### config.mk
export PLATFORM = ihp-sg13g2
export DESIGN_NAME = seg_scan_driver
export DESIGN_NICKNAME = d
export VERILOG_FILES = /design/src/rtl/seg_scan_driver.sv
export SDC_FILE = /design/constraint.sdc
export NUM_CORES = 1
export LEC_CHECK = 0
export BUFFER_PORTS_ARGS = -buffer_cell sg13g2_buf_2
export CORE_UTILIZATION = 40
export DETAILED_ROUTE_END_ITERATION = 7
export PLACE_DENSITY_LB_ADDON = 0.25
export SYNTH_ARGS = -nofsm -noshare
export SYNTH_HDL_FRONTEND = slang
export SYNTH_SLANG_ARGS = --single-unit
### constraint.sdc
create_clock -name clk -period 1.44 [get_ports clk]
set_input_delay 0.144 -clock clk [delete_from_list [all_inputs] [get_ports clk]]
set_output_delay 0.144 -clock clk [all_outputs]
set_load 0.01 [all_outputs]
### src/rtl/seg_scan_driver.sv
// Multiplexed seven-segment scan driver with a double-buffered frame,
// leading-zero suppression, per-digit blanking and configurable line polarity.
module seg_scan_driver #(
    parameter int unsigned DIGITS         = 4,
    parameter int unsigned SCAN_DIV       = 50000,
    parameter bit          SEG_ACTIVE_LOW = 1'b1,
    parameter bit          DIG_ACTIVE_LOW = 1'b1
) (
    input  logic                  clk,
    input  logic                  rst,
    input  logic [4*DIGITS-1:0]   value,
    input  logic [DIGITS-1:0]     dp_mask,
    input  logic [DIGITS-1:0]     blank_mask,
    input  logic                  lz_en,
    input  logic                  load,
    output logic [7:0]            seg_out,
    output logic [DIGITS-1:0]     dig_sel,
    output logic                  frame_done
);

    localparam int unsigned CW = $clog2(SCAN_DIV);
    localparam int unsigned IW = (DIGITS > 1) ? $clog2(DIGITS) : 1;

    if (DIGITS < 1 || DIGITS > 8) begin : g_bad_digits
        $error("seg_scan_driver: DIGITS must be in 1..8");
    end
    if (SCAN_DIV < 2) begin : g_bad_div
        $error("seg_scan_driver: SCAN_DIV must be at least 2");
    end

    typedef struct packed {
        logic [4*DIGITS-1:0] val;
        logic [DIGITS-1:0]   dp;
        logic [DIGITS-1:0]   blank;
        logic                lz;
    } frame_t;

    localparam frame_t FRAME_RST = frame_t'{val: '0, dp: '0, blank: '1, lz: 1'b0};

    // Active-high segment pattern {g,f,e,d,c,b,a} for a hex nibble.
    function automatic logic [6:0] glyph(input logic [3:0] n);
        logic [6:0] g;
        case (n)
            4'h0: g = 7'h3f;
            4'h1: g = 7'h06;
            4'h2: g = 7'h5b;
            4'h3: g = 7'h4f;
            4'h4: g = 7'h66;
            4'h5: g = 7'h6d;
            4'h6: g = 7'h7d;
            4'h7: g = 7'h07;
            4'h8: g = 7'h7f;
            4'h9: g = 7'h6f;
            4'ha: g = 7'h77;
            4'hb: g = 7'h7c;
            4'hc: g = 7'h39;
            4'hd: g = 7'h5e;
            4'he: g = 7'h79;
            default: g = 7'h71;
        endcase
        return g;
    endfunction

    logic [CW-1:0]     cnt;
    logic [IW-1:0]     idx;
    frame_t            shadow;
    frame_t            disp;
    frame_t            in_frame;
    logic              tc;
    logic              last;
    logic              wrap;
    logic [DIGITS-1:0] dark;
    logic              all_zero;
    logic [3:0]        cur_nib;
    logic [7:0]        seg_next;
    logic [DIGITS-1:0] sel_next;

    assign in_frame = frame_t'{val: value, dp: dp_mask, blank: blank_mask, lz: lz_en};
    assign tc       = (cnt == CW'(SCAN_DIV - 1));
    assign last     = (idx == IW'(DIGITS - 1));
    assign wrap     = tc && last;

    // Scan from the top digit down so each digit knows whether it and all above are blank zeros.
    always_comb begin
        dark     = '0;
        all_zero = 1'b1;
        for (int i = int'(DIGITS) - 1; i >= 0; i--) begin
            all_zero = all_zero && (disp.val[4*i +: 4] == 4'h0) && !disp.dp[i];
            dark[i]  = disp.blank[i] || (disp.lz && (i >= 1) && all_zero);
        end
    end

    always_comb begin
        cur_nib  = disp.val[4*int'(idx) +: 4];
        seg_next = dark[idx] ? 8'h00 : {disp.dp[idx], glyph(cur_nib)};
        sel_next = dark[idx] ? '0 : (DIGITS'(1) << idx);
    end

    always_ff @(posedge clk) begin
        if (rst) begin
            cnt        <= '0;
            idx        <= '0;
            shadow     <= FRAME_RST;
            disp       <= FRAME_RST;
            seg_out    <= {8{SEG_ACTIVE_LOW}};
            dig_sel    <= {DIGITS{DIG_ACTIVE_LOW}};
            frame_done <= 1'b0;
        end else begin
            cnt <= tc ? '0 : cnt + CW'(1);
            if (tc) begin
                idx <= last ? '0 : idx + IW'(1);
            end
            if (load) begin
                shadow <= in_frame;
            end
            // A load on the wrap cycle bypasses the shadow so it is not a frame late.
            if (wrap) begin
                disp <= load ? in_frame : shadow;
            end
            frame_done <= wrap;
            seg_out    <= seg_next ^ {8{SEG_ACTIVE_LOW}};
            dig_sel    <= sel_next ^ {DIGITS{DIG_ACTIVE_LOW}};
        end
    end

endmodule

### ihp-sg13g2_excerpts/config.mk
# From ihp-sg13g2/config.mk (excerpt)
# The design's config.mk overrides what is set with ?=.
export DONT_USE_CELLS += \
sg13g2_lgcp_1 \
sg13g2_sighold \
sg13g2_slgcp_1 \
sg13g2_dfrbp_2
export IO_PLACER_V ?= Metal2
export IO_PLACER_H ?= Metal3
export MIN_ROUTING_LAYER    ?= Metal2
export MAX_ROUTING_LAYER    ?= Metal5
### ihp-sg13g2_excerpts/tech.lef
# From ihp-sg13g2/lef/sg13g2_tech.lef (excerpt)
LAYER Metal2
  TYPE ROUTING ;
  DIRECTION VERTICAL ;
  PITCH 0.48 ;
  WIDTH 0.20 ;
END Metal2
LAYER Metal3
  TYPE ROUTING ;
  DIRECTION HORIZONTAL ;
  PITCH 0.42 ;
  WIDTH 0.20 ;
END Metal3
LAYER Metal4
  TYPE ROUTING ;
  DIRECTION VERTICAL ;
  PITCH 0.48 ;
  WIDTH 0.20 ;
END Metal4
LAYER Metal5
  TYPE ROUTING ;
  DIRECTION HORIZONTAL ;
  PITCH 0.42 ;
  WIDTH 0.20 ;
END Metal5
# From ihp-sg13g2/lef/sg13g2_stdcell.lef (excerpt)
SITE CoreSite
  CLASS CORE ;
  SIZE 0.48 BY 3.78 ;
END CoreSite
### ihp-sg13g2_excerpts/setRC.tcl
# From ihp-sg13g2/setRC.tcl (excerpt)
# Resistance in kohm and capacitance in pF, per um of wire. Final timing uses extracted values instead.
set_layer_rc -layer Metal2 -resistance 2.53519E-03 -capacitance 1.69121E-04
set_layer_rc -layer Metal3 -resistance 1.54329E-03 -capacitance 1.82832E-04
set_layer_rc -layer Metal4 -resistance 6.31424E-04 -capacitance 1.66454E-04
set_layer_rc -layer Metal5 -resistance 6.84051E-04 -capacitance 8.57431E-05
set_wire_rc -signal -resistance 2.07259E-03 -capacitance 1.73072E-04
set_wire_rc -clock -resistance 2.48603E-03 -capacitance 1.44812E-04
### ihp-sg13g2_excerpts/cells.lib
/* Excerpt of the cell library that the flow read, with its values unchanged. It holds, for a
   selection of cell families, the type with the most total area after synthesis of the first run.
   It also covers part of the worst setup path after synthesis of the first run. Delay tables are
   given for some arcs of that path, cut to the rows and columns near its slews and loads. Other
   cells, attributes and tables are omitted. */
/* ihp-sg13g2/lib/sg13g2_stdcell_typ_1p20V_25C.lib */
library (sg13g2_stdcell_typ_1p20V_25C) {
  delay_model : table_lookup;
  capacitive_load_unit (1,pf);
  leakage_power_unit : "1pW";
  time_unit : "1ns";
  voltage_unit : "1V";
  input_threshold_pct_fall : 50;
  input_threshold_pct_rise : 50;
  nom_temperature : 25;
  nom_voltage : 1.2;
  output_threshold_pct_fall : 50;
  output_threshold_pct_rise : 50;
  slew_lower_threshold_pct_fall : 20;
  slew_lower_threshold_pct_rise : 20;
  slew_upper_threshold_pct_fall : 80;
  slew_upper_threshold_pct_rise : 80;
  operating_conditions (sg13g2_stdcell_typ_1p20V_25C) {
    process : 1;
    temperature : 25;
    voltage : 1.2;
  }
  lu_table_template (TIMING_DELAY_7x7ds1) {
    variable_1 : input_net_transition;
    variable_2 : total_output_net_capacitance;
  }
  cell (sg13g2_a21oi_1) {
    area : 9.072;
    cell_leakage_power : 114.477;
    pin (Y) {
      direction : "output";
      function : "!((A1*A2)+B1)";
      max_capacitance : 0.3;
    }
    pin (A1) {
      direction : "input";
      capacitance : 0.00301392;
    }
    pin (A2) {
      direction : "input";
      capacitance : 0.00304949;
    }
    pin (B1) {
      direction : "input";
      capacitance : 0.00287829;
    }
  }
  cell (sg13g2_a21oi_2) {
    area : 14.5152;
    pin (Y) {
      direction : "output";
      function : "!((A1*A2)+B1)";
      max_capacitance : 0.6;
      timing () {
        related_pin : "A2";
        timing_sense : negative_unate;
        timing_type : combinational;
        cell_rise (TIMING_DELAY_7x7ds1) {
          index_1 ("0.0186, 0.0966");
          index_2 ("0.001, 0.0468, 0.078");
          values ( \
            "0.0509954, 0.185723, 0.276053", \
            "0.0785486, 0.218856, 0.309313" \
          );
        }
      }
    }
    pin (A1) {
      direction : "input";
      capacitance : 0.00581304;
    }
    pin (A2) {
      direction : "input";
      capacitance : 0.00608028;
    }
    pin (B1) {
      direction : "input";
      capacitance : 0.00564011;
    }
  }
  cell (sg13g2_buf_16) {
    area : 45.36;
    pin (X) {
      direction : "output";
      function : "A";
      max_capacitance : 4.8;
      timing () {
        related_pin : "A";
        timing_sense : positive_unate;
        timing_type : combinational;
        cell_fall (TIMING_DELAY_7x7ds1) {
          index_1 ("0.0186, 0.0966, 0.174");
          index_2 ("0.001, 0.3744, 0.624");
          values ( \
            "0.0631229, 0.12956, 0.165312", \
            "0.100157, 0.167888, 0.203552", \
            "0.124746, 0.194519, 0.230303" \
          );
        }
      }
    }
    pin (A) {
      direction : "input";
      capacitance : 0.0170499;
    }
  }
  cell (sg13g2_buf_4) {
    area : 14.5152;
    pin (X) {
      direction : "output";
      function : "A";
      max_capacitance : 1.2;
      timing () {
        related_pin : "A";
        timing_sense : positive_unate;
        timing_type : combinational;
        cell_fall (TIMING_DELAY_7x7ds1) {
          index_1 ("0.0186, 0.0966");
          index_2 ("0.001, 0.0936");
          values ( \
            "0.0624446, 0.126646", \
            "0.0998451, 0.165055" \
          );
        }
      }
    }
    pin (A) {
      direction : "input";
      capacitance : 0.00370215;
    }
  }
  cell (sg13g2_dfrbpq_1) {
    area : 48.9888;
    cell_leakage_power : 510.516;
    pin (Q) {
      direction : "output";
      function : "IQ";
      max_capacitance : 0.3;
      timing () {
        related_pin : "CLK";
        timing_sense : non_unate;
        timing_type : rising_edge;
        cell_rise (TIMING_DELAY_7x7ds1) {
          index_1 ("0.0186, 0.0966, 0.174");
          index_2 ("0.001, 0.0234, 0.039");
          values ( \
            "0.156312, 0.221556, 0.264872", \
            "0.193883, 0.259702, 0.303134", \
            "0.219552, 0.28525, 0.328671" \
          );
        }
      }
    }
    pin (CLK) {
      direction : "input";
      capacitance : 0.00276968;
    }
    pin (D) {
      direction : "input";
      capacitance : 0.00141962;
    }
    pin (RESET_B) {
      direction : "input";
      capacitance : 0.00508666;
    }
    ff (IQ,IQN) {
      clear : "RESET_B'";
      clocked_on : "CLK";
      next_state : "D";
    }
  }
  cell (sg13g2_mux2_1) {
    area : 18.144;
    cell_leakage_power : 246.339;
    pin (X) {
      direction : "output";
      function : "(!S*A0)+(S*A1)";
      max_capacitance : 0.3;
    }
    pin (A0) {
      direction : "input";
      capacitance : 0.00278055;
    }
    pin (A1) {
      direction : "input";
      capacitance : 0.00288461;
    }
    pin (S) {
      direction : "input";
      capacitance : 0.00505031;
    }
  }
  cell (sg13g2_nand2b_1) {
    area : 9.072;
    cell_leakage_power : 128.618;
    pin (Y) {
      direction : "output";
      function : "!(!A_N*B)";
      max_capacitance : 0.3;
    }
    pin (A_N) {
      direction : "input";
      capacitance : 0.00224218;
    }
    pin (B) {
      direction : "input";
      capacitance : 0.00302537;
    }
  }
  cell (sg13g2_nand4_1) {
    area : 10.8864;
    pin (Y) {
      direction : "output";
      function : "!(A*B*C*D)";
      max_capacitance : 0.3;
      timing () {
        related_pin : "A";
        timing_sense : negative_unate;
        timing_type : combinational;
        cell_fall (TIMING_DELAY_7x7ds1) {
          index_1 ("0.0966, 0.174, 0.3294");
          index_2 ("0.001, 0.0234");
          values ( \
            "0.0832838, 0.269501", \
            "0.101703, 0.302745", \
            "0.128065, 0.362824" \
          );
        }
      }
    }
    pin (A) {
      direction : "input";
      capacitance : 0.00287103;
    }
    pin (B) {
      direction : "input";
      capacitance : 0.00301034;
    }
    pin (C) {
      direction : "input";
      capacitance : 0.00302907;
    }
    pin (D) {
      direction : "input";
      capacitance : 0.00299934;
    }
  }
  cell (sg13g2_nor2_1) {
    area : 7.2576;
    cell_leakage_power : 82.9235;
    pin (Y) {
      direction : "output";
      function : "!(A+B)";
      max_capacitance : 0.3;
    }
    pin (A) {
      direction : "input";
      capacitance : 0.00304068;
    }
    pin (B) {
      direction : "input";
      capacitance : 0.00291906;
    }
  }
  cell (sg13g2_nor4_2) {
    area : 21.7728;
    pin (Y) {
      direction : "output";
      function : "!(A+B+C+D)";
      max_capacitance : 0.6;
      timing () {
        related_pin : "C";
        timing_sense : negative_unate;
        timing_type : combinational;
        cell_rise (TIMING_DELAY_7x7ds1) {
          index_1 ("0.0186, 0.0966");
          index_2 ("0.001, 0.0468");
          values ( \
            "0.0914896, 0.366506", \
            "0.115165, 0.392629" \
          );
        }
      }
    }
    pin (A) {
      direction : "input";
      capacitance : 0.00575888;
    }
    pin (B) {
      direction : "input";
      capacitance : 0.00571716;
    }
    pin (C) {
      direction : "input";
      capacitance : 0.00567206;
    }
    pin (D) {
      direction : "input";
      capacitance : 0.00553397;
    }
  }
  cell (sg13g2_or2_1) {
    area : 9.072;
    pin (X) {
      direction : "output";
      function : "(A+B)";
      max_capacitance : 0.3;
      timing () {
        related_pin : "B";
        timing_sense : positive_unate;
        timing_type : combinational;
        cell_fall (TIMING_DELAY_7x7ds1) {
          index_1 ("0.0186, 0.0966");
          index_2 ("0.001, 0.0234, 0.039");
          values ( \
            "0.0860163, 0.150795, 0.186651", \
            "0.117977, 0.183621, 0.219802" \
          );
        }
      }
    }
    pin (A) {
      direction : "input";
      capacitance : 0.00246875;
    }
    pin (B) {
      direction : "input";
      capacitance : 0.00229712;
    }
  }
}
* The excerpt's cells in the synthesized netlist of the first run
** Instances and area
- dfrbpq_1 :: number 81, area of all instances 3968.1 um^2
- a21oi_1 :: number 35, area of all instances 317.5 um^2
- nand2b_1 :: number 34, area of all instances 308.4 um^2
- mux2_1 :: number 16, area of all instances 290.3 um^2
- nor2_1 :: number 27, area of all instances 196.0 um^2
- buf_16 :: number 2, area of all instances 90.7 um^2
- nand4_1 :: number 6, area of all instances 65.3 um^2
- or2_1 :: number 6, area of all instances 54.4 um^2
- buf_4 :: number 3, area of all instances 43.5 um^2
- nor4_2 :: number 2, area of all instances 43.5 um^2
- a21oi_2 :: number 1, area of all instances 14.5 um^2
- other types (20) :: number 164, area of all instances 1725.5 um^2
- total :: number 377, area of all instances 7117.9 um^2

* Cell delays on the worst setup path before layout of the first run
Ideal clock, no wire load.
** Start of the path
- Path kind :: register -> register
- Clock arrival at the launching flip-flop :: 0.0000 ns
** Arcs
- dfrbpq_1 :: arc CLK -> Q, edges rise -> rise, input transition 0.0000 ns, fanout 5, load capacitance 0.0174 pF, cell delay 0.1951 ns, output arrival 0.1951 ns
- nand4_1 :: arc B -> Y, edges rise -> fall, input transition 0.0802 ns, fanout 1, load capacitance 0.0036 pF, cell delay 0.1124 ns, output arrival 0.3076 ns
- buf_4 :: arc A -> X, edges fall -> fall, input transition 0.0841 ns, fanout 8, load capacitance 0.0283 pF, cell delay 0.1131 ns, output arrival 0.4207 ns
- nor4_2 :: arc C -> Y, edges fall -> rise, input transition 0.0381 ns, fanout 2, load capacitance 0.0060 pF, cell delay 0.1276 ns, output arrival 0.5482 ns
- nand4_1 :: arc A -> Y, edges rise -> fall, input transition 0.1162 ns, fanout 1, load capacitance 0.0036 pF, cell delay 0.1095 ns, output arrival 0.6578 ns
- buf_4 :: arc A -> X, edges fall -> fall, input transition 0.0918 ns, fanout 4, load capacitance 0.0372 pF, cell delay 0.1230 ns, output arrival 0.7808 ns
- buf_16 :: arc A -> X, edges fall -> fall, input transition 0.0446 ns, fanout 10, load capacitance 0.0408 pF, cell delay 0.0826 ns, output arrival 0.8634 ns
- or2_1 :: arc B -> X, edges fall -> fall, input transition 0.0244 ns, fanout 1, load capacitance 0.0060 pF, cell delay 0.1028 ns, output arrival 0.9662 ns
- a21oi_2 :: arc A2 -> Y, edges fall -> rise, input transition 0.0370 ns, fanout 1, load capacitance 0.0014 pF, cell delay 0.0587 ns, output arrival 1.0249 ns
** At the end point
- Arrival :: 1.0249 ns
- Required time :: 1.3156 ns
- Setup slack :: 0.2907 ns

==> results of run 1 <==
[logic make-up (layout without fill, tap and decap cells)]
group / Yosys count / count (layout) / synth area share [%]
AO/OA/AOI/OAI: 48 / 48 / 6.42
XOR/XNOR: 18 / 18 / 3.67
buffers and inverters: 37 / 127 / 5.89
flip-flops: 81 / 81 / 55.7
multiplexers: 22 / 22 / 7.29
other: 1 / 81 / 0.102
AND/OR/NAND/NOR: 170 / 170 / 20.9
[stage by stage]
step | total power (W) | instance area (um^2)
3_3_place_gp | 0.00321 | 8010
6_report | 0.00468 | 8540
3_5_place_dp | 0.00322 | 8010
2_1_floorplan | 0.00316 | 7700
4_1_cts | 0.00472 | 8510
5_1_grt | 0.00485 | 8540
[repair_timing]
action                     CTS  global route
hold endpoints to repair     2             0
setup endpoints to repair    1            22
hold buffers                 2             0
pin swaps                    0             2
setup buffers                0             1
resized for setup            1             4
[sequential cells by signal, indices dropped and copies added (netlist names)]
name and flops:
frame_done 1, shadow 25, dark 1, cnt 16, dig_sel 4, disp 24, seg_out 8, idx 2
[final timing paths]
check | cells past startpoint | slack [ps] | from | end
min | 3 | 20 | value[0] | shadow[9]
max | 8 | 110 | idx[0] | seg_out[6]
max reg2reg | 8 | 110 | idx[0] | seg_out[6]
min reg2reg | 2 | 290 | disp[0] | disp[0]
[report_power, final]
| part | switching (W) | internal [W] | total, W |
|---|---|---|---|
| registers | 0.00000835 | 0.00302 | 0.00303 |
| clock network | 0.000619 | 0.000869 | 0.00149 |
| logic | 0.0000918 | 0.0000735 | 0.000165 |
[layer usage]
layer / GRT usage (%) / vias up / part of all wire (%)
Metal3: 8.70 / 22 / 42
Metal4: 0 / 0 / 0.85
Metal5: 0 / - / 0
Metal1: - / 1575 / -
Metal2: 15.1 / 1217 / 57
[worst max-delay path, delay by kind of cell (launching register included)]
family | cells | cell delay [ps]
flops | 1 | 250
compound gates | 1 | 100
simple gates | 4 | 330
buf+inv | 3 | 520
[cell type report]
class / instances / area (um^2)
Clock buffer: 17 / 392
Clock inverter: 15 / 81.6
Fill cell: 1017 / 8550
Inverter: 13 / 70.8
Multi-Input combinational cell: 258 / 2730
Sequential cell: 81 / 3970
Tie cell: 81 / 588
Timing Repair Buffer: 82 / 702
[layout by cell type (no fill, tap or decap)]
master	n
nor4_1	3
dfrbpq_2	1
and4_1	1
nand2_1	38
or2_1	6
or4_1	1
buf_2	45
a21oi_2	1
dlygate4sd3_1	2
xnor2_1	9
tiehi	81
inv_1	28
nand3_1	15
nor3_1	8
nand2b_1	34
xor2_1	9
mux2_1	16
and2_1	18
a21o_1	4
nor2b_1	6
nand2_2	4
a22oi_1	1
buf_4	2
buf_1	34
nor4_2	3
o21ai_1	7
mux4_1	6
nand4_1	6
a21oi_1	35
dfrbpq_1	80
nor2_1	27
buf_8	16
==> impl_metrics.toml, run 1 <==
[sta]
hold_violations = 0
rsz0062_at_grt = "false"
setup_ws_ps = 109
setup_viol = 0
slew_violations = 0
period_share_pct = 92.4
worst_slew_pin_slew_ps = 258
drv_fanout = 1
slew_headroom_pct = 89.7
max_freq_mhz = 751
finalCriticalPeriod_ps = 1330
fin_skew_ps = 3.72
finalHoldWorstSlack_ps = 21.5
setup_tns_ps = 0

[run_status]
outcome = "finished with violations"
failed_checks = "fanout limit"

[power_and_ir_drop]
power_density_mw_per_mm2 = 548
ir_worst_vdd_uv = 4970
leakagePower_nw = 567

[cells_and_area]
final_cell_count_no_fill = 547
layout.nets = 562
syn_to_final_growth_pct = 20.0
n_antenna_cell = 0
drive_above_1_share_pct = 13.2
fin_util_pct = 50.0

[cts]
clk_pin_slew_ps = 30
clock_path_buffers = 2
cts-htree-levels = 4
cts-root-buf = "buf_4"
cts_sinks = 81
cts_buffers = 17
insertion_delay_ps = 340
cts_tree = "done"

[synth]
synth_top_area_share_pct = 55.7
netlist_instances = 377
netlist_area_mm2 = 0.00712
synth_seq_cells = 81
syn_avg_cell_area_um2 = 18.9
ys_seq_area_share_pct = 55.7
synth.distinct_cells = 31
yosysMostFrequentCell = "dfrbpq_1"
synth_common_cells = "dfrbpq_1 (81), nand2_1 (38), a21oi_1 (35), nand2b_1 (34), nor2_1 (27)"
ys_warn_count = 1
synth_flop_cell = "dfrbpq_1"
synthTopCellsByArea = "dfrbpq_1 (56%), a21oi_1 (4.5%), nand2b_1 (4.3%)"
synth_top_area_cell = "dfrbpq_1"

[global_routing]
grt_pass1_wl_um = 18600
antenna_found_initial = 0
grt_max_degree = 17
gr-usage-all-layers_pct = 5.77
grt_pass1_vias = 3109
grt-ovfl-total = 0

[die]
taps = 0
die-area_mm2 = 0.0284
core_mm2 = 0.0171
io-pin-count = 41
initial_core_util_pct = 41.7
die_x_um = 168
rows = 34
die_h_um = 168

[worst_setup_path]
cp_slowest_cell = "dfrbpq_2"
start_kind = "flip-flop"
path_class = "reg -> reg"
crit_path_max_fanout = 8
required_ps = 1640
cp.arrival_ps = 1530
path_cells = "buf_1, buf_2, nor2_1, nand3_1, a21oi_1, nor4_2, buf_1, nand3_1"
slowest_delay_ps = 250
endpoint_kind = "flip-flop"

[drt]
wl_metal3_um = 4690
drtIter0Drc = 130
wl_um = 11200
avgRoutedWirePerCell_um = 20.5
first_pass_iters = 4
vias = 2814
metal2Wirelength_um = 6410
avgViaCountPerCell = 5.14
wl_metal4_um = 95
postRouteAntennaNets = 0
drc_errors = 0

[place]
dp_slack_ps = 2.46
dp_cells = 512
place_hpwl_um = 8560
portBuffers = 40
gp_congestion = 0.482

[worst_hold_path]
min_path_type = "in -> reg"

[flow_run]
maxCapViolations = 0
No activity file was read; power rests on OpenSTA's default activity.
==> run 2, diff against run 1 <==
--- a/config.mk
+++ b/config.mk
@@ -8,7 +8,9 @@
 export BUFFER_PORTS_ARGS = -buffer_cell sg13g2_buf_2
 export CORE_UTILIZATION = 40
 export DETAILED_ROUTE_END_ITERATION = 7
+export HOLD_SLACK_MARGIN = 0.15
 export PLACE_DENSITY_LB_ADDON = 0.25
+export RECOVER_POWER = 25
 export SYNTH_ARGS = -nofsm -noshare
 export SYNTH_HDL_FRONTEND = slang
 export SYNTH_SLANG_ARGS = --single-unit
==> run 2 against run 1 <==
  * Cell count up 4.8%
  * Count of clock-buffer cells in the layout did not move
  * Flip-flop and latch count unchanged
  * Clock power about the same
  * Sequential share of layout area down 2.1 points
  * Sequential power about the same
  * Clock skew is essentially flat
  * Critical path type is now in -> reg
  * The run still ends with fanout limit unresolved
  * Utilization grew 2.3 points
==> impl_metrics.toml, run 2 (synthesis results as in run 1) <==
[power_and_ir_drop]
seqPwrFrac_pct = 64.0
p_sw_w = 0.000727
p_sw_share_pct = 15.4
power_frac_comb_pct = 4.4
leakagePower_nw = 551
ir_worst_vdd_uv = 5100
internal-power_w = 0.00400
p_clk_share_pct = 31.5
power_density_mw_per_mm2 = 529

[cells_and_area]
most-common-layout-cells = "tiehi (81), dfrbpq_1 (80), buf_1 (48)"
top_regs = "shadow (25), disp (24), cnt (16)"
fin_area_mm2 = 0.00894
fillCellCount = 986
fin_util_pct = 52.3
drive_above_1_share_pct = 10.1
final_common_cell = "tiehi"
largest_reg_flops = 25
syn_to_final_growth_pct = 25.6
layout.nets = 588
final_cell_count_no_fill = 573
n_antenna_cell = 0
regMostFlops = "shadow"

[sta]
setup_viol = 0
rsz0062_at_grt = "false"
fin_skew_ps = 3.81
hold_violations = 0
finalCriticalPeriod_ps = 1350
period_share_pct = 93.4
drv_fanout = 1
slew_headroom_pct = 89.7
max_freq_mhz = 743
slew_violations = 0
setup_tns_ps = 0
worst_slew_pin_slew_ps = 258

[worst_setup_path]
rr_startpoint = "idx[0]"
slowest_delay_ps = 420
crit_cells = 6
reg2reg_depth = 8
endpoint_kind = "flip-flop"
path_cells = "dlygate4sd3_1, buf_1, inv_1, buf_1, nand3_1, dlygate4sd3_1"
worst-r2r-setup-slack_ps = 110
path_class = "in -> reg"
cpLargestDelayFamily = "buffers and inverters"
required_ps = 1660
critPathBufInv = 5
cp_slowest_cell = "dlygate4sd3_1"
start_kind = "input port"
worstReg2RegEnd = "seg_out[6]"
crit_path_max_fanout = 8
cp.arrival_ps = 1570

[cts]
clock_path_buffers = 2
insertion_delay_ps = 340
cts_buffers = 17
cts-root-buf = "buf_4"
cts_tree = "done"
cts-htree-levels = 4
cts_sinks = 81
clk_pin_slew_ps = 40

[worst_hold_path]
whs_endpoint = "shadow[0]"
hp-start = "load"
hold_depth = 4
min_path_type = "in -> reg"

[global_routing]
gr-usage-all-layers_pct = 5.87
antenna_found_initial = 0
grt-ovfl-total = 0
globalRoutemetal2Util_pct = 15.5
grt_busiest_layer = "Metal2"
grt_pass1_wl_um = 19000
grt_pass1_vias = 3203
grt_use_metal3_pct = 8.75
grt_use_metal4_pct = 0
grt_max_degree = 17

[drt]
metal2Wirelength_um = 6550
wl_metal3_um = 4670
avgRoutedWirePerCell_um = 19.9
avgViaCountPerCell = 5.11
first_pass_iters = 4
drtIter0Drc = 170
drc_errors = 0
wl_um = 11400
vias = 2926
postRouteAntennaNets = 0
wl_metal4_um = 202

[run_status]
outcome = "finished with violations"
failed_checks = "fanout limit"

[place]
gp_congestion = 0.482
dp_cells = 512
dpl_cell_area_mm2 = 0.00801
portBuffers = 40
place_hpwl_um = 8560

[die]
die-area_mm2 = 0.0284
core_mm2 = 0.0171
initial_core_util_pct = 41.7
taps = 0
io-pin-count = 41
rows = 34
die_x_um = 168
die_h_um = 168

[flow_run]
maxCapViolations = 0
-- run 2: cell types whose count changed in the layout (fill, tap and decap cells not counted) --
cell,delta
buf_2,-14
dlygate4sd3_1,+26
buf_1,+14
-- run 2: tightest hold or removal path, stage by stage --
cell and delay (ps):
buf_2 100, buf_1 130, nand2_1 50, a21oi_1 80
-- run 2: stage by stage --
step	worst slack, ps	total power (W)	hold slack [ps]
4_1_cts	17.3	0.00476	196
3_5_place_dp	2.46	0.00322	286
2_1_floorplan	291	0.00316	205
5_1_grt	3.14	0.00489	207
6_report	94.8	0.00473	209
3_3_place_gp	85.8	0.00321	280
-- run 2: repair_timing --
action / CTS / global route
hold buffers: 28 / 0
gates resized for setup: 1 / 4
setup endpoints to repair: 1 / 22
setup buffers: 0 / 1
pin swaps: 0 / 2
cloned: 0 / 0
hold endpoints to repair: 55 / 0
-- run 2: layout make-up --
type,instances,area (um^2),area share (%)
Clock buffer,17,392,4.38
Clock inverter,15,81.6,0.914
Inverter,13,70.8,0.792
Multi-Input combinational cell,258,2730,30.6
Sequential cell,81,3970,44.4
Tie cell,81,588,6.58
Timing Repair Buffer,108,1100,12.3
-- run 2: power groups by stage --
stage,clock network [W],registers [W],logic [W]
finish,0.00149,0.00303,0.000210
detailed placement,0,0.00306,0.000160
global placement,0,0.00306,0.000157
CTS,0.00153,0.00303,0.000207
global route,0.00163,0.00303,0.000233
floorplan,0,0.00306,0.000104
-- run 2: metal layers --
metal / part of all wire, % / vias to the layer above
Metal5: 0 / -
Metal4: 1.8 / 0
Metal3: 41 / 32
Metal2: 57 / 1264
Metal1: - / 1630
-- run 2: how the worst max path moves through the flow --
stage	start	to	slack, ps
2_1_floorplan	cnt[0]	disp[7]	290
3_5_place_dp	idx[0]	disp[16]	2
5_1_grt	cnt[8]	disp[16]	3
4_1_cts	cnt[3]	disp[16]	20
3_3_place_gp	idx[0]	disp[15]	90
6_report	rst	shadow[4]	90
==> run 3, diff against run 2 <==
--- a/config.mk
+++ b/config.mk
@@ -10,7 +10,6 @@
 export DETAILED_ROUTE_END_ITERATION = 7
 export HOLD_SLACK_MARGIN = 0.15
 export PLACE_DENSITY_LB_ADDON = 0.25
-export RECOVER_POWER = 25
 export SYNTH_ARGS = -nofsm -noshare
 export SYNTH_HDL_FRONTEND = slang
 export SYNTH_SLANG_ARGS = --single-unit
==> run 3 against run 2 <==
  * The flow still finishes with violations (fanout limit)
  * Maximum frequency up 0.96%
  * Sequential share of layout area down 0.13 points
  * Register-to-register slack about the same
  * Non-clock buffer count unchanged
  * Cell count unchanged
  * Combinational power about the same
  * Setup slack better by 13 ps
  * First-iteration DRC count down 5.9%
  * Utilization up 0.15 points
  * Global-route usage unchanged
  * Clock power about the same
  * Clock skew about the same
  * Largest power group unchanged
==> impl_metrics.toml, run 3 (synthesis results as in run 1) <==
[die]
taps = 0
die-area_mm2 = 0.0284
die_x_um = 168
rows = 34
initial_core_util_pct = 41.7
io-pin-count = 41
die_h_um = 168
core_mm2 = 0.0171

[global_routing]
gr-usage-all-layers_pct = 5.87
grt_pass1_vias = 3203
grt-ovfl-total = 0
antenna_found_initial = 0
grt_max_degree = 17
grt_pass1_wl_um = 19000

[cells_and_area]
n_antenna_cell = 0
final_cell_count_no_fill = 573
layout.nets = 588
fin_area_mm2 = 0.00896
drive_above_1_share_pct = 12.6
top_regs = "shadow (25), disp (24), cnt (16)"
fillCellCount = 981
regMostFlops = "shadow"
syn_to_final_growth_pct = 25.9
largest_reg_flops = 25
most-common-layout-cells = "tiehi (81), dfrbpq_1 (80), buf_2 (45)"
final_common_cell = "tiehi"

[drt]
vias = 2920
wl_metal4_um = 168
wl_um = 11500
wl_metal3_um = 4690
drtIter0Drc = 160
avgRoutedWirePerCell_um = 20.0
postRouteAntennaNets = 0
first_pass_iters = 4
metal2Wirelength_um = 6600
drc_errors = 0
avgViaCountPerCell = 5.10

[place]
dpl_cell_area_mm2 = 0.00801
place_hpwl_um = 8560
portBuffers = 40
dp_cells = 512
gp_congestion = 0.482

[worst_setup_path]
critPathBufInv = 3
cpLargestDelayFamily = "buffers and inverters"
start_kind = "flip-flop"
cp.arrival_ps = 1540
required_ps = 1640
crit_path_max_fanout = 8
endpoint_kind = "flip-flop"
startpoint = "idx[0]"
slowest_delay_ps = 250
cp_slowest_cell = "dfrbpq_2"
path_cells = "buf_1, buf_2, nor2_1, nand3_1, a21oi_1, nor4_2, buf_1, nand3_1"
path_class = "reg -> reg"
rr_startpoint = "idx[0]"

[sta]
period_share_pct = 92.5
slew_violations = 0
max_freq_mhz = 751
finalCriticalPeriod_ps = 1330
rsz0062_at_grt = "false"
slew_headroom_pct = 89.7
fin_skew_ps = 3.81
setup_tns_ps = 0
finalHoldWorstSlack_ps = 209
setup_viol = 0
worst_slew_pin_slew_ps = 258
hold_violations = 0
drv_fanout = 1

[cts]
clk_pin_slew_ps = 40
cts_sinks = 81
insertion_delay_ps = 340
clock_path_buffers = 2
cts_buffers = 17
cts-htree-levels = 4
cts-root-buf = "buf_4"
cts_tree = "done"

[worst_hold_path]
hp-start = "load"
min_path_type = "in -> reg"

[power_and_ir_drop]
ir_worst_vdd_uv = 5100
leakagePower_nw = 551
power_density_mw_per_mm2 = 527
p_total_w = 0.00473

[run_status]
failed_checks = "fanout limit"
outcome = "finished with violations"

[flow_run]
maxCapViolations = 0
run 3: cell types whose count changed in the layout (fill, tap and decap cells not counted):
cell	before	now
buf_1	48	34
buf_2	31	45
run 3: final timing paths:
path                                    to  slack (ps)  cells past startpoint
worst max register to register  seg_out[6]         110                      8
worst min-delay path             shadow[0]         210                      4
worst min register to register     disp[0]         290                      2
worst max-delay path            seg_out[6]         110                      8
run 3: timing repair:
item,4_1_cts,5_1_grt
setup buffers,0,1
gates resized for setup,1,4
pin swaps,0,2
hold buffers,28,0
hold endpoints to repair,55,0
endpoints found under the setup margin,1,22
run 3: stage by stage:
stage	setup WS (ps)	utilization, %
2_1_floorplan	291	-
3_3_place_gp	85.8	46.8
3_5_place_dp	2.46	46.8
4_1_cts	17.3	52.3
5_1_grt	3.14	52.5
6_report	108	52.5
run 3: metal layers:
layer   GRT usage, %  vias up  share of wire [%]
Metal1             -     1629                  -
Metal2          15.5     1263                 58
Metal3          8.75       28                 41
Metal4             0        0                1.5
Metal5             0        -                  0
run 3: area by class of cell:
cell class	instances	area (um^2)	area share (%)
clock inverter	15	81.6	0.911
multi-input combinational	258	2730	30.5
clock buffer	17	392	4.37
inverter	13	70.8	0.789
tie	81	588	6.56
timing repair buffer	108	1130	12.6
sequential	81	3970	44.3
run 3: power by group:
part	switching, W	total (W)	internal (W)
combinational	0.0000979	0.000210	0.000112
clock	0.000620	0.00149	0.000869
sequential	0.00000845	0.00303	0.00302
total	0.000727	0.00473	0.00400
run 3: worst reg2reg max path: stages, from the launching register on:
cell      delay (ps)
dfrbpq_2         250
buf_1            150
buf_2            160
nor2_1            50
nand3_1           50
a21oi_1          100
nor4_2           120
buf_1            210
nand3_1          110
